[src/rtl/bg_image_scaler.sv]
`timescale 1ns/1ps
// bg_image_scaler: scales a stored IMG_W x IMG_H palette-indexed image to the
// SCREEN_W x SCREEN_H raster and applies a frame-stepped fade to black.
// Ports:
//   vga_clk, reset          pixel clock, synchronous active-high reset
//   DrawX, DrawY, blank     raster position and active-region flag (1 = active)
//   fade_in, fade_out       single-cycle fade requests (fade_out wins)
//   rom_address / rom_q     registered address to / data from a sync image ROM
//   pal_index / pal_*       palette lookup (pal_index is rom_q, combinational)
//   red, green, blue        registered, faded pixel colour (3 cycles after sample)
//   fade_busy, fade_done    fade in progress / one-cycle completion pulse
module bg_image_scaler #(
  parameter int unsigned IMG_W         = 200,
  parameter int unsigned IMG_H         = 150,
  parameter int unsigned SCREEN_W      = 640,
  parameter int unsigned SCREEN_H      = 480,
  parameter int unsigned IDX_BITS      = 3,
  parameter int unsigned ADDR_BITS     = 15,
  parameter int unsigned FADE_FRAMES   = 2,
  parameter int unsigned RESET_VISIBLE = 1
) (
  input  logic                 vga_clk,
  input  logic                 reset,
  input  logic [9:0]           DrawX,
  input  logic [9:0]           DrawY,
  input  logic                 blank,
  input  logic                 fade_in,
  input  logic                 fade_out,
  output logic [ADDR_BITS-1:0] rom_address,
  input  logic [IDX_BITS-1:0]  rom_q,
  output logic [IDX_BITS-1:0]  pal_index,
  input  logic [3:0]           pal_red,
  input  logic [3:0]           pal_green,
  input  logic [3:0]           pal_blue,
  output logic [3:0]           red,
  output logic [3:0]           green,
  output logic [3:0]           blue,
  output logic                 fade_busy,
  output logic                 fade_done
);

  localparam int unsigned ACC_W = 11;
  localparam int unsigned LVL_W = 5;
  localparam int unsigned CNT_W = $clog2(FADE_FRAMES + 1);
  localparam logic [LVL_W-1:0] LVL_MAX = 5'd16;

  typedef enum logic [1:0] {SHOWN, HIDDEN, FADING_IN, FADING_OUT} fade_state_t;

  localparam fade_state_t       RESET_STATE = (RESET_VISIBLE != 0) ? SHOWN : HIDDEN;
  localparam logic [LVL_W-1:0]  RESET_LEVEL = (RESET_VISIBLE != 0) ? LVL_MAX : 5'd0;

  logic [9:0]           x_prev, y_prev;
  logic [ACC_W-1:0]     acc_x, acc_y, acc_x_sum, acc_y_sum;
  logic [ADDR_BITS-1:0] src_x, row_base;
  logic                 x_step, y_step, frame_tick;
  logic [2:0]           blank_d;

  fade_state_t          state, state_n;
  logic [LVL_W-1:0]     level, level_n;
  logic [CNT_W-1:0]     frame_cnt, cnt_n;
  logic                 busy_n, done_n, cnt_last;

  assign pal_index  = rom_q;
  assign x_step     = (DrawX == 10'(x_prev + 10'd1));
  assign y_step     = (DrawY == 10'(y_prev + 10'd1));
  assign acc_x_sum  = acc_x + ACC_W'(IMG_W);
  assign acc_y_sum  = acc_y + ACC_W'(IMG_H);
  assign frame_tick = (DrawX == '0) && (DrawY == '0) && !((x_prev == '0) && (y_prev == '0));
  assign cnt_last   = (frame_cnt == CNT_W'(FADE_FRAMES - 1));

  // Channel scaled by fade level; level 16 passes the colour unchanged.
  function automatic logic [3:0] scale(input logic [3:0] c, input logic [LVL_W-1:0] l);
    return 4'((8'(c) * 8'(l)) >> 4);
  endfunction

  // Incremental source-coordinate tracking; row_base holds src_y*IMG_W.
  always_ff @(posedge vga_clk) begin
    if (reset) begin
      x_prev      <= '0;
      y_prev      <= '0;
      acc_x       <= '0;
      acc_y       <= '0;
      src_x       <= '0;
      row_base    <= '0;
      rom_address <= '0;
    end else begin
      x_prev      <= DrawX;
      y_prev      <= DrawY;
      rom_address <= row_base + src_x;
      if (DrawX == '0) begin
        acc_x <= '0;
        src_x <= '0;
      end else if (x_step) begin
        if (acc_x_sum >= ACC_W'(SCREEN_W)) begin
          acc_x <= acc_x_sum - ACC_W'(SCREEN_W);
          src_x <= src_x + ADDR_BITS'(1);
        end else begin
          acc_x <= acc_x_sum;
        end
      end
      if (DrawY == '0) begin
        acc_y    <= '0;
        row_base <= '0;
      end else if (y_step) begin
        if (acc_y_sum >= ACC_W'(SCREEN_H)) begin
          acc_y    <= acc_y_sum - ACC_W'(SCREEN_H);
          row_base <= row_base + ADDR_BITS'(IMG_W);
        end else begin
          acc_y <= acc_y_sum;
        end
      end
    end
  end

  // Blank delay line and output colour stage.
  always_ff @(posedge vga_clk) begin
    if (reset) begin
      blank_d <= '0;
      red     <= '0;
      green   <= '0;
      blue    <= '0;
    end else begin
      blank_d <= {blank_d[1:0], blank};
      if (blank_d[2]) begin
        red   <= scale(pal_red, level);
        green <= scale(pal_green, level);
        blue  <= scale(pal_blue, level);
      end else begin
        red   <= '0;
        green <= '0;
        blue  <= '0;
      end
    end
  end

  // Fade state register.
  always_ff @(posedge vga_clk) begin
    if (reset) begin
      state     <= RESET_STATE;
      level     <= RESET_LEVEL;
      frame_cnt <= '0;
      fade_busy <= 1'b0;
      fade_done <= 1'b0;
    end else begin
      state     <= state_n;
      level     <= level_n;
      frame_cnt <= cnt_n;
      fade_busy <= busy_n;
      fade_done <= done_n;
    end
  end

  // Fade next-state: requests take priority over a coincident frame tick.
  always_comb begin
    state_n = state;
    level_n = level;
    cnt_n   = frame_cnt;
    done_n  = 1'b0;
    unique case (state)
      SHOWN: begin
        if (fade_out) begin
          state_n = FADING_OUT;
          cnt_n   = '0;
        end
      end
      HIDDEN: begin
        if (fade_in && !fade_out) begin
          state_n = FADING_IN;
          cnt_n   = '0;
        end
      end
      FADING_IN: begin
        if (fade_out) begin
          state_n = FADING_OUT;
          cnt_n   = '0;
        end else if (frame_tick) begin
          if (cnt_last) begin
            cnt_n = '0;
            if (level >= LVL_MAX - 5'd1) begin
              level_n = LVL_MAX;
              state_n = SHOWN;
              done_n  = 1'b1;
            end else begin
              level_n = level + 5'd1;
            end
          end else begin
            cnt_n = frame_cnt + CNT_W'(1);
          end
        end
      end
      FADING_OUT: begin
        if (fade_in && !fade_out) begin
          state_n = FADING_IN;
          cnt_n   = '0;
        end else if (frame_tick) begin
          if (cnt_last) begin
            cnt_n = '0;
            if (level <= 5'd1) begin
              level_n = '0;
              state_n = HIDDEN;
              done_n  = 1'b1;
            end else begin
              level_n = level - 5'd1;
            end
          end else begin
            cnt_n = frame_cnt + CNT_W'(1);
          end
        end
      end
      default: state_n = state;
    endcase
    busy_n = (state_n == FADING_IN) || (state_n == FADING_OUT);
  end

endmodule
[config.mk]
export PLATFORM = asap7
export DESIGN_NAME = bg_image_scaler
export DESIGN_NICKNAME = d
export VERILOG_FILES = /design/src/rtl/bg_image_scaler.sv
export SDC_FILE = /design/constraint.sdc
export NUM_CORES = 1
export LEC_CHECK = 0
export BUFFER_PORTS_ARGS = -buffer_cell BUFx2_ASAP7_75t_R
export CAP_MARGIN = 10
export CORE_MARGIN = 1
export CORE_UTILIZATION = 65
export CORNER = TC
export CTS_CLUSTER_DIAMETER = 10
export DETAILED_ROUTE_END_ITERATION = 12
export GPL_TIMING_DRIVEN = 0
export PLACE_DENSITY_LB_ADDON = 0.08
export SETUP_SLACK_MARGIN = 15.0
export SYNTH_ARGS = -nofsm -noshare
export SYNTH_HDL_FRONTEND = slang
export SYNTH_SLANG_ARGS = --single-unit
[constraint.sdc]
# times in ps, capacitances in fF
create_clock -name vga_clk -period 1085 [get_ports vga_clk]
set_input_delay 54.25 -clock vga_clk [delete_from_list [all_inputs] [get_ports vga_clk]]
set_output_delay 54.25 -clock vga_clk [all_outputs]
set_load 5 [all_outputs]
==> results.json, run 1 <==
{
  "max_cap_viol_count": 0,
  "yosys-top-cells-area": "DFFHQNx1, AND2x2, XNOR2x2, INVx1, FAx1",
  "grt_setup_unrepaired": "no",
  "synthesis.yosys.warnings": 1,
  "dpl_worst_slack_ps": 565.0,
  "run_status": "completed",
  "synth_area_per_cell_um2": 0.1272,
  "clock_latency_late_sink_ps": 68,
  "post-synth-top-area-fraction_pct": 28.90,
  "vias": 7330,
  "postCtsHoldBufs": 0,
  "multi_input_comb_area_um2": 67.20,
  "kind_of_end_point_of_the_critical_path": "register",
  "route.antenna.remaining_nets": 0,
  "synth_async_reset_ratio_pct": 0,
  "slew_violations": 0,
  "crit_top_cell": "FAx1",
  "grt_usage_pct": 10.84,
  "netlist_area_um2": 106.0,
  "cp_slowest_stage_delay_ps": 67,
  "first_global_vias": 7140,
  "dr.first_iter.drc_count": 160,
  "cp_data_arrival_time_ps": 579,
  "place_congestion": 0.5616,
  "clock_transition_at_the_registers_of_the_reported_paths_ps": 32,
  "worst_hold_slack_ps": 4.243,
  "vdd_ir_drop_max_mv": 0.6786,
  "synthTopCellsByCount": "DFFHQNx1, INVx1, AND2x2",
  "timing.hold.worst.class": "input pin to register",
  "tritoncts": "built",
  "fp.dieArea_um2": 218.1,
  "timing.critical_path.fanout_max": 10,
  "number_of_placement_rows": 46,
  "nFillCells": 815,
  "cts-buffers-inserted": 9,
  "post-cts-setup-buffer-count": 0,
  "register_to_register_path_depth": 13,
  "totalNegativeSetupSlack_ps": 0,
  "clock_path_buffers": 2,
  "routed_wl_um": 1856,
  "max_freq_mhz": 1911,
  "cts.sinks": 105,
  "n_antenna_cell": 0,
  "regToRegEndpoint": "blue[2]",
  "cts.root.buffer_cell": "BUFx4",
  "max_slew.worst_pin.slew_ps": 99.38,
  "syn_inst": 833,
  "initial_utilization_pct": 67.22,
  "detail_route.vias_per_cell": 7.250,
  "rrSetupSlack_ps": 562,
  "cts-resized-gates": 0,
  "wl_per_cell_um": 1.836,
  "worstSetupEndpoint": "blue[2]",
  "detail_route.first_pass.iterations": 4,
  "core_region_area_um2": 157.6,
  "grt_first_pass_wirelength_um": 3105,
  "setup_viol": 0,
  "power-per-cell-area_mw_per_mm2": 1814,
  "syn_to_final_growth_pct": 9.275,
  "final.period_utilization_pct": 48.23,
  "dp_hpwl_um": 1480,
  "crit_path_start_kind": "register",
  "die_y_um": 14.77,
  "worstReg2RegStart": "level[3]",
  "layout-drive-gt1-share_pct": 44.29,
  "critPathLaunch": "level[3]",
  "power.total_uw": 210.1,
  "synthDominantAreaCellType": "DFFHQNx1",
  "p_leak_uw": 0.1115,
  "nets": 976,
  "dieWidth_um": 14.77,
  "pin_count_of_the_biggest_net_entering_global_routing": 18,
  "critical_path_class": "register to register",
  "finalHoldViolations": 0,
  "critPathSlowestCell": "FAx1",
  "final_worst_path_period_need_ps": 523.3,
  "synth_cell_type_count": 46,
  "ctsHtreeMaxLevel": 3,
  "critical_path_depth": 13,
  "synth_ff_type": "DFFHQNx1",
  "mappedNetlistNets": 895,
  "buffer_ports.inserted": 66,
  "ys_seq_elements": 105,
  "pin_count": 72,
  "setup_slack_ps": 561.7,
  "crit_required_ps": 1141,
  "crit_path_cell_trace": "BUFx2 > INVx1 > BUFx2 > AND2x2 > FAx1 > INVx1 > FAx1 > INVx1 > FAx1 > FAx1 > XOR2x2 > XNOR2x2 > NOR2x1",
  "drc": 0,
  "critPathTopFamily": "adder cells",
  "synth-seq-area-share_pct": 28.90,
  "max_slew_margin_pct": 68.94,
  "final-seq-area_um2": 30.62,
  "gr-total-overflow": 0,
  "path_buf_inv": 5,
  "timing.clock.skew_ps": 5.467
}
-- registers in the layout, indices dropped and copies added, names as in the netlist, 5 cells and up --
register / cells
y_prev: 10
src_x: 15
acc_x: 8
acc_y: 10
level: 5
row_base: 12
x_prev: 10
rom_address: 15
-- cells in the final DEF (no fill, tap or decap), drive strengths merged, types with 2 or more instances in the layout --
cell type and n:
AND3 34, OA222 3, XOR2 25, NAND2 28, MAJ 10, OR4 19
AND2 105, AOI211 4, OAI22 2, OA211 33, OR2 10, AO211 2
DFFHQN 105, OA22 2, AOI21 10, OA21 20, BUF 128, OR5 4
NAND3 4, OR3 33, FA 22, AO221 2, NOR3 8, AOI221 5
OA221 2, NOR2 43, INV 108, OAI21 13, AND5 14, OA33 2
AO22 2, AND4 26, XNOR2 59, AO21 28
-- power by group --
part	total, uW	switching (uW)	internal, uW
clock network	67.1	40.4	26.7
registers	117	2.06	115
logic	26.1	13.5	12.5
total	210	56.0	154
-- cells by family (layout without fill, tap and decap cells) --
| family | after synthesis | count (layout) | synth area share (%) |
|---|---|---|---|
| buf+inv | 151 | 237 | 7.679 |
| fa+ha+maj | 32 | 32 | 5.477 |
| xor+xnor | 84 | 84 | 12.84 |
| simple gates | 328 | 328 | 29.78 |
| flops | 105 | 105 | 28.90 |
| compound gates | 133 | 133 | 15.33 |
-- per-layer routing --
metal	part of all wire, %	routed length (um)	global-route usage, %
M2	36	668	23.25
M3	53	976	23.89
M4	8.5	157	2.158
M5	2.9	54	2.978
M6	0	0	0
M7	0	0	0
-- through the flow --
step                      area (um2)  instances  util (%)
after global placement         113.4        991     71.98
after floorplan                106.0        833         -
final                          115.8       1011     73.46
after CTS                      115.5       1007     73.27
after detailed placement       113.4        991     71.98
after global routing           115.8       1011     73.46
-- worst min-delay path by stage --
stage,from,to,slack (ps),cells past startpoint
floorplan,blank_d[0],blank_d[1],49,1
global placement,blank_d[0],blank_d[1],49,1
detailed placement,blank_d[0],blank_d[1],51,1
CTS,blank,blank_d[0],0.02,2
global route,DrawY[5],y_prev[5],0.4,2
finish,DrawX[2],x_prev[2],4,2
-- layout make-up --
| class | instances | area share [%] |
|---|---|---|
| multi-input combinational | 577 | 58.04 |
| sequential | 105 | 26.44 |
| clock buffer | 12 | 1.247 |
| tap | 92 | 2.317 |
| timing repair buffer | 70 | 4.407 |
| clock inverter | 4 | 0.5163 |
| inverter | 105 | 3.967 |
| buffer | 46 | 3.060 |
Note: power is estimated with default switching activity, not from simulation.
==> run 2: changes to the inputs <==
--- a/config.mk
+++ b/config.mk
@@ -8,7 +8,7 @@
 export BUFFER_PORTS_ARGS = -buffer_cell BUFx2_ASAP7_75t_R
 export CAP_MARGIN = 10
 export CORE_MARGIN = 1
-export CORE_UTILIZATION = 65
+export CORE_UTILIZATION = 61
 export CORNER = TC
 export CTS_CLUSTER_DIAMETER = 10
 export DETAILED_ROUTE_END_ITERATION = 12
==> constraint.sdc (replaced) <==
# times in ps, capacitances in fF
create_clock -name vga_clk -period 520 [get_ports vga_clk]
set_input_delay 26 -clock vga_clk [delete_from_list [all_inputs] [get_ports vga_clk]]
set_output_delay 26 -clock vga_clk [all_outputs]
set_load 5 [all_outputs]
==> run 2 against run 1 <==
Net effect:
- clock skew about the same
- sequential power rose by 110%
- critical path type unchanged
- first-iteration DRC count shrank 16%
- utilization shrank 3.0 points
- critical path depth grew 2
- final area rose by 3.4%
- power rose by 120%
- flip-flop and latch count is the same
==> results.json, run 2 (synthesized netlist as in run 1, its figures left out) <==
{
  "run_status": "completed",
  "die_y_um": 15.18,
  "final_worst_path_period_need_ps": 483.6,
  "max_freq_mhz": 2068,
  "fp.dieArea_um2": 230.4,
  "m4RoutedLength_um": 152,
  "gr-total-overflow": 0,
  "routed_wl_um": 1935,
  "number_of_placement_rows": 48,
  "timing.hold.worst.class": "input pin to register",
  "buffer_ports.inserted": 66,
  "biggestRegsByFlops": "rom_address (15), src_x (15), row_base (12)",
  "finalHoldViolations": 0,
  "core_region_area_um2": 170.1,
  "setup_viol": 0,
  "grt_setup_unrepaired": "yes",
  "totalNegativeSetupSlack_ps": 0,
  "vdd_ir_drop_max_mv": 2.214,
  "route.antenna.remaining_nets": 0,
  "nets": 1022,
  "critPathSlowestCell": "DFFHQNx1",
  "tritoncts": "built",
  "critical_path_class": "register to register",
  "grt_first_pass_wirelength_um": 3185,
  "detail_route.first_pass.iterations": 4,
  "cts-buffers-inserted": 9,
  "dr.max_layer_used": "M5",
  "crit_path_start_kind": "register",
  "timing.critical_path.fanout_max": 10,
  "dpl_cell_area_um2": 113.6,
  "slew_violations": 0,
  "n_antenna_cell": 0,
  "clock_path_buffers": 2,
  "m3RoutedLength_um": 996,
  "post-route-cell-area_um2": 119.8,
  "dr.first_iter.drc_count": 134,
  "power-per-cell-area_mw_per_mm2": 3865,
  "final_common_cell": "BUFx2",
  "max_slew.worst_pin.slew_ps": 98.36,
  "initial_utilization_pct": 62.30,
  "vias": 7466,
  "layout-drive-gt1-share_pct": 47.15,
  "finish.utilization_pct": 70.42,
  "dieWidth_um": 15.18,
  "power.total_uw": 462.8,
  "wl_per_cell_um": 1.824,
  "leading_cell_types_in_the_layout_fill_and_taps_excluded": "BUFx2, DFFHQNx1, INVx1",
  "crit_required_ps": 575,
  "kind_of_end_point_of_the_critical_path": "register",
  "clock_latency_late_sink_ps": 69,
  "pin_count": 72,
  "dp_hpwl_um": 1474,
  "cp_data_arrival_time_ps": 539,
  "nFillCells": 827,
  "pin_count_of_the_biggest_net_entering_global_routing": 19,
  "clock_transition_at_the_registers_of_the_reported_paths_ps": 32,
  "final.period_utilization_pct": 93.00,
  "max_slew_margin_pct": 69.26,
  "p_leak_uw": 0.1162,
  "cts.sinks": 105,
  "drc": 0,
  "syn_to_final_growth_pct": 13.03,
  "timing.clock.skew_ps": 5.431,
  "cts.root.buffer_cell": "BUFx4",
  "detail_route.vias_per_cell": 7.037,
  "cp_slowest_stage_delay_ps": 58,
  "grt_usage_pct": 10.43,
  "critPathTopFamily": "XOR/XNOR gates",
  "detail_route.wirelength.m2_um": 745,
  "worst_hold_slack_ps": 4.081,
  "crit_path_cell_trace": "INVx1 > BUFx2 > AND2x2 > XNOR2x2 > XNOR2x2 > FAx1 > INVx1 > AND3x1 > OA21x2 > OR2x2 > FAx1 > FAx1 > XOR2x2 > XNOR2x2 > NOR2x1",
  "first_global_vias": 7144,
  "place_congestion": 0.5670,
  "max_cap_viol_count": 0,
  "path_buf_inv": 3,
  "ctsHtreeMaxLevel": 3
}
-- run 2: final cells by class --
class                   instances  area (um2)  area share [%]
multi-input cells             577       67.20           56.11
well taps                      96       2.799           2.337
repair buffers                116       8.529           7.122
clock buffers                  12       1.764           1.473
plain buffers                  46       3.572           2.983
flip-flops and latches        105       30.62           25.57
inverters                     105       4.636           3.871
clock inverters                 4      0.6415          0.5357
-- run 2: what timing repair did --
item / in CTS / in global routing
setup buffers: 0 / 5
pin swaps: 2 / 3
setup endpoints to repair: 3 / 3
gates resized for setup: 2 / 3
hold endpoints to repair: 25 / 0
hold buffers: 45 / 0
-- run 2: metal layers --
layer	track usage, %	up-vias
M1	-	2998
M2	23.21	4063
M3	22.18	362
M4	2.588	43
M5	2.370	0
M6	0	0
M7	0	-
-- run 2: power by group --
group	internal [uW]	leakage, uW	switching [uW]	total (uW)
sequential	239	0.0232	4.41	244
combinational	30.0	0.0901	29.8	59.9
clock	71.9	0.00296	87.1	159
-- run 2: final timing paths --
check | slack, ps | depth (start not counted) | from | end
worst max register to register | 36 | 15 | level[1] | blue[2]
worst min-delay path | 4 | 4 | fade_out | frame_cnt[1]
worst max-delay path | 36 | 15 | level[1] | blue[2]
worst min register to register | 50 | 1 | blank_d[0] | blank_d[1]
-- run 2: tightest hold or removal path, stage by stage --
cell and delay, ps:
BUFx2 13, BUFx2 21, AOI21x1 12, AND4x1 17
-- run 2: per-stage QoR --
| stage | setup WS (ps) | std cells |
|---|---|---|
| after detailed placement | 2.287 | 995 |
| after CTS | 21.59 | 1056 |
| after global placement | 7.002 | 995 |
| after global routing | 12.91 | 1061 |
| after floorplan | 40.69 | 833 |
| final | 36.41 | 1061 |
==> run 3: changes to the inputs <==
--- a/config.mk
+++ b/config.mk
@@ -8,7 +8,7 @@
 export BUFFER_PORTS_ARGS = -buffer_cell BUFx2_ASAP7_75t_R
 export CAP_MARGIN = 10
 export CORE_MARGIN = 1
-export CORE_UTILIZATION = 61
+export CORE_UTILIZATION = 60
 export CORNER = TC
 export CTS_CLUSTER_DIAMETER = 10
 export DETAILED_ROUTE_END_ITERATION = 12
==> run 3 against run 2 <==
Net effect:
- via count down 0.43%
- sequential share of layout area up 0.075 points
- sequential power about the same
- die area up 1.4%
- global-route usage down 0.18 points
- largest power group unchanged
==> results.json, run 3 (synthesized netlist as in run 1, its figures left out) <==
{
  "crit_required_ps": 576,
  "max_cap_viol_count": 0,
  "dp_hpwl_um": 1473,
  "biggestRegsByFlops": "rom_address (15), src_x (15), row_base (12)",
  "layout-drive-gt1-share_pct": 47.10,
  "cts-buffers-inserted": 9,
  "crit_path_start_kind": "register",
  "tritoncts": "built",
  "cp_data_arrival_time_ps": 537,
  "kind_of_end_point_of_the_critical_path": "register",
  "core_region_area_um2": 171.5,
  "nets": 1021,
  "critical_path_class": "register to register",
  "p_leak_uw": 0.1152,
  "finish.utilization_pct": 69.64,
  "critPathSlowestCell": "DFFHQNx1",
  "routed_wl_um": 1929,
  "place_congestion": 0.5590,
  "gr-total-overflow": 0,
  "clock_path_buffers": 2,
  "final_worst_path_period_need_ps": 481.9,
  "grt_usage_pct": 10.25,
  "timing.clock.skew_ps": 5.562,
  "detail_route.vias_per_cell": 7.013,
  "power.combinational.fraction_pct": 13.6,
  "initial_utilization_pct": 61.79,
  "grt_first_pass_wirelength_um": 3165,
  "ctsHtreeMaxLevel": 3,
  "placed_cells_incl_taps": 995,
  "finalHoldViolations": 0,
  "critPathTopFamily": "XOR/XNOR gates",
  "clock_latency_late_sink_ps": 68,
  "totalNegativeSetupSlack_ps": 0,
  "slew_violations": 0,
  "timing.critical_path.fanout_max": 10,
  "run_status": "completed",
  "cts.root.buffer_cell": "BUFx4",
  "die_y_um": 15.29,
  "clock_transition_at_the_registers_of_the_reported_paths_ps": 31,
  "power.total_uw": 438.9,
  "route.antenna.remaining_nets": 0,
  "intPower_uw": 319.2,
  "buffer_ports.inserted": 66,
  "max_freq_mhz": 2075,
  "seq_power_share_pct": 55.6,
  "wl_per_cell_um": 1.820,
  "leading_cell_types_in_the_layout_fill_and_taps_excluded": "BUFx2, DFFHQNx1, INVx1",
  "pin_count": 72,
  "setup_viol": 0,
  "number_of_placement_rows": 48,
  "drc": 0,
  "vdd_ir_drop_max_mv": 1.412,
  "power-per-cell-area_mw_per_mm2": 3675,
  "max_slew_margin_pct": 68.77,
  "dr.first_iter.drc_count": 139,
  "timing.hold.worst.class": "input pin to register",
  "pin_count_of_the_biggest_net_entering_global_routing": 18,
  "fp.dieArea_um2": 233.7,
  "dpl_worst_slack_ps": -0.6709,
  "crit_path_cell_trace": "INVx1 > BUFx2 > AND2x2 > XNOR2x2 > XNOR2x2 > FAx1 > INVx1 > AND3x1 > OA21x2 > OR2x2 > FAx1 > FAx1 > XOR2x2 > XNOR2x2 > NOR2x1",
  "vias": 7434,
  "nFillCells": 892,
  "switchingPower_uw": 119.5,
  "max_slew.worst_pin.slew_ps": 99.94,
  "switching_part_of_the_total_pct": 27.23,
  "syn_to_final_growth_pct": 12.70,
  "grt_setup_unrepaired": "no",
  "first_global_vias": 7158,
  "layoutNonFillerInstCount": 1060,
  "final.period_utilization_pct": 92.67,
  "final_common_cell": "BUFx2",
  "setup_slack_ps": 38.14,
  "cts.sinks": 105,
  "path_buf_inv": 3,
  "detail_route.first_pass.iterations": 6,
  "cp_slowest_stage_delay_ps": 57,
  "dieWidth_um": 15.29,
  "n_antenna_cell": 0,
  "clockPowerShare_pct": 30.8
}
-- run 3: cell count changes in the layout (fill, tap and decap cells not counted) --
| cell | previous run | this run |
|---|---|---|
| INVx8 | 1 | 0 |
| BUFx24 | 1 | 0 |
| CKINVDCx6p67 | 0 | 1 |
| BUFx4f | 0 | 1 |
| BUFx10 | 2 | 1 |
| INVx5 | 1 | 0 |
| INVx3 | 2 | 3 |
-- run 3: layout make-up --
type / instances / area (um2) / area share [%]
Clock buffer: 12 / 1.312 / 1.099
Timing Repair Buffer: 115 / 8.442 / 7.070
Inverter: 105 / 4.636 / 3.883
Tap cell: 96 / 2.799 / 2.344
Sequential cell: 105 / 30.62 / 25.64
Multi-Input combinational cell: 577 / 67.20 / 56.28
Clock inverter: 4 / 0.8165 / 0.6838
Buffer: 46 / 3.587 / 3.004
-- run 3: power by group through the flow --
stage	Clock (uW)	Sequential [uW]	Combinational [uW]
after floorplan	0	254	40.4
after global placement	0	254	53.0
after detailed placement	0	254	53.8
after CTS	137	244	59.5
after global routing	143	244	62.4
final	135	244	59.9
-- run 3: final timing paths --
path                    from         end  slack, ps  cells after the start
setup / recovery    level[1]     blue[2]         38                     15
hold / removal         blank  blank_d[0]          8                      4
setup reg to reg    level[1]     blue[2]         38                     15
hold reg to reg   blank_d[1]  blank_d[2]         48                      1
-- run 3: tightest hold or removal path: stages --
cell    delay [ps]
BUFx2           15
BUFx2           17
BUFx2           17
AND2x2          18
-- run 3: per-layer routing --
metal	GRT usage (%)	routed length, um	vias up
M1	-	-	3000
M2	22.43	721	4023
M3	22.39	1006	364
M4	2.018	147	47
M5	2.722	54	0
M6	0	0	0
M7	0	0	-
-- run 3: what timing repair did --
item                                    CTS  global route
pin swaps                                 2             2
hold buffers                             45             0
endpoints found under the setup margin    3             3
setup buffers                             0             4
hold endpoints to repair                 25             0
resized for setup                         2             4
-- run 3: metrics by stage --
stage	hold slack, ps	cell area (um2)
6_report	7.803	119.4
5_1_grt	3.938	119.4
4_1_cts	4.808	119.0
3_5_place_dp	49.44	113.6
3_3_place_gp	49.05	113.6
2_1_floorplan	32.05	106.0
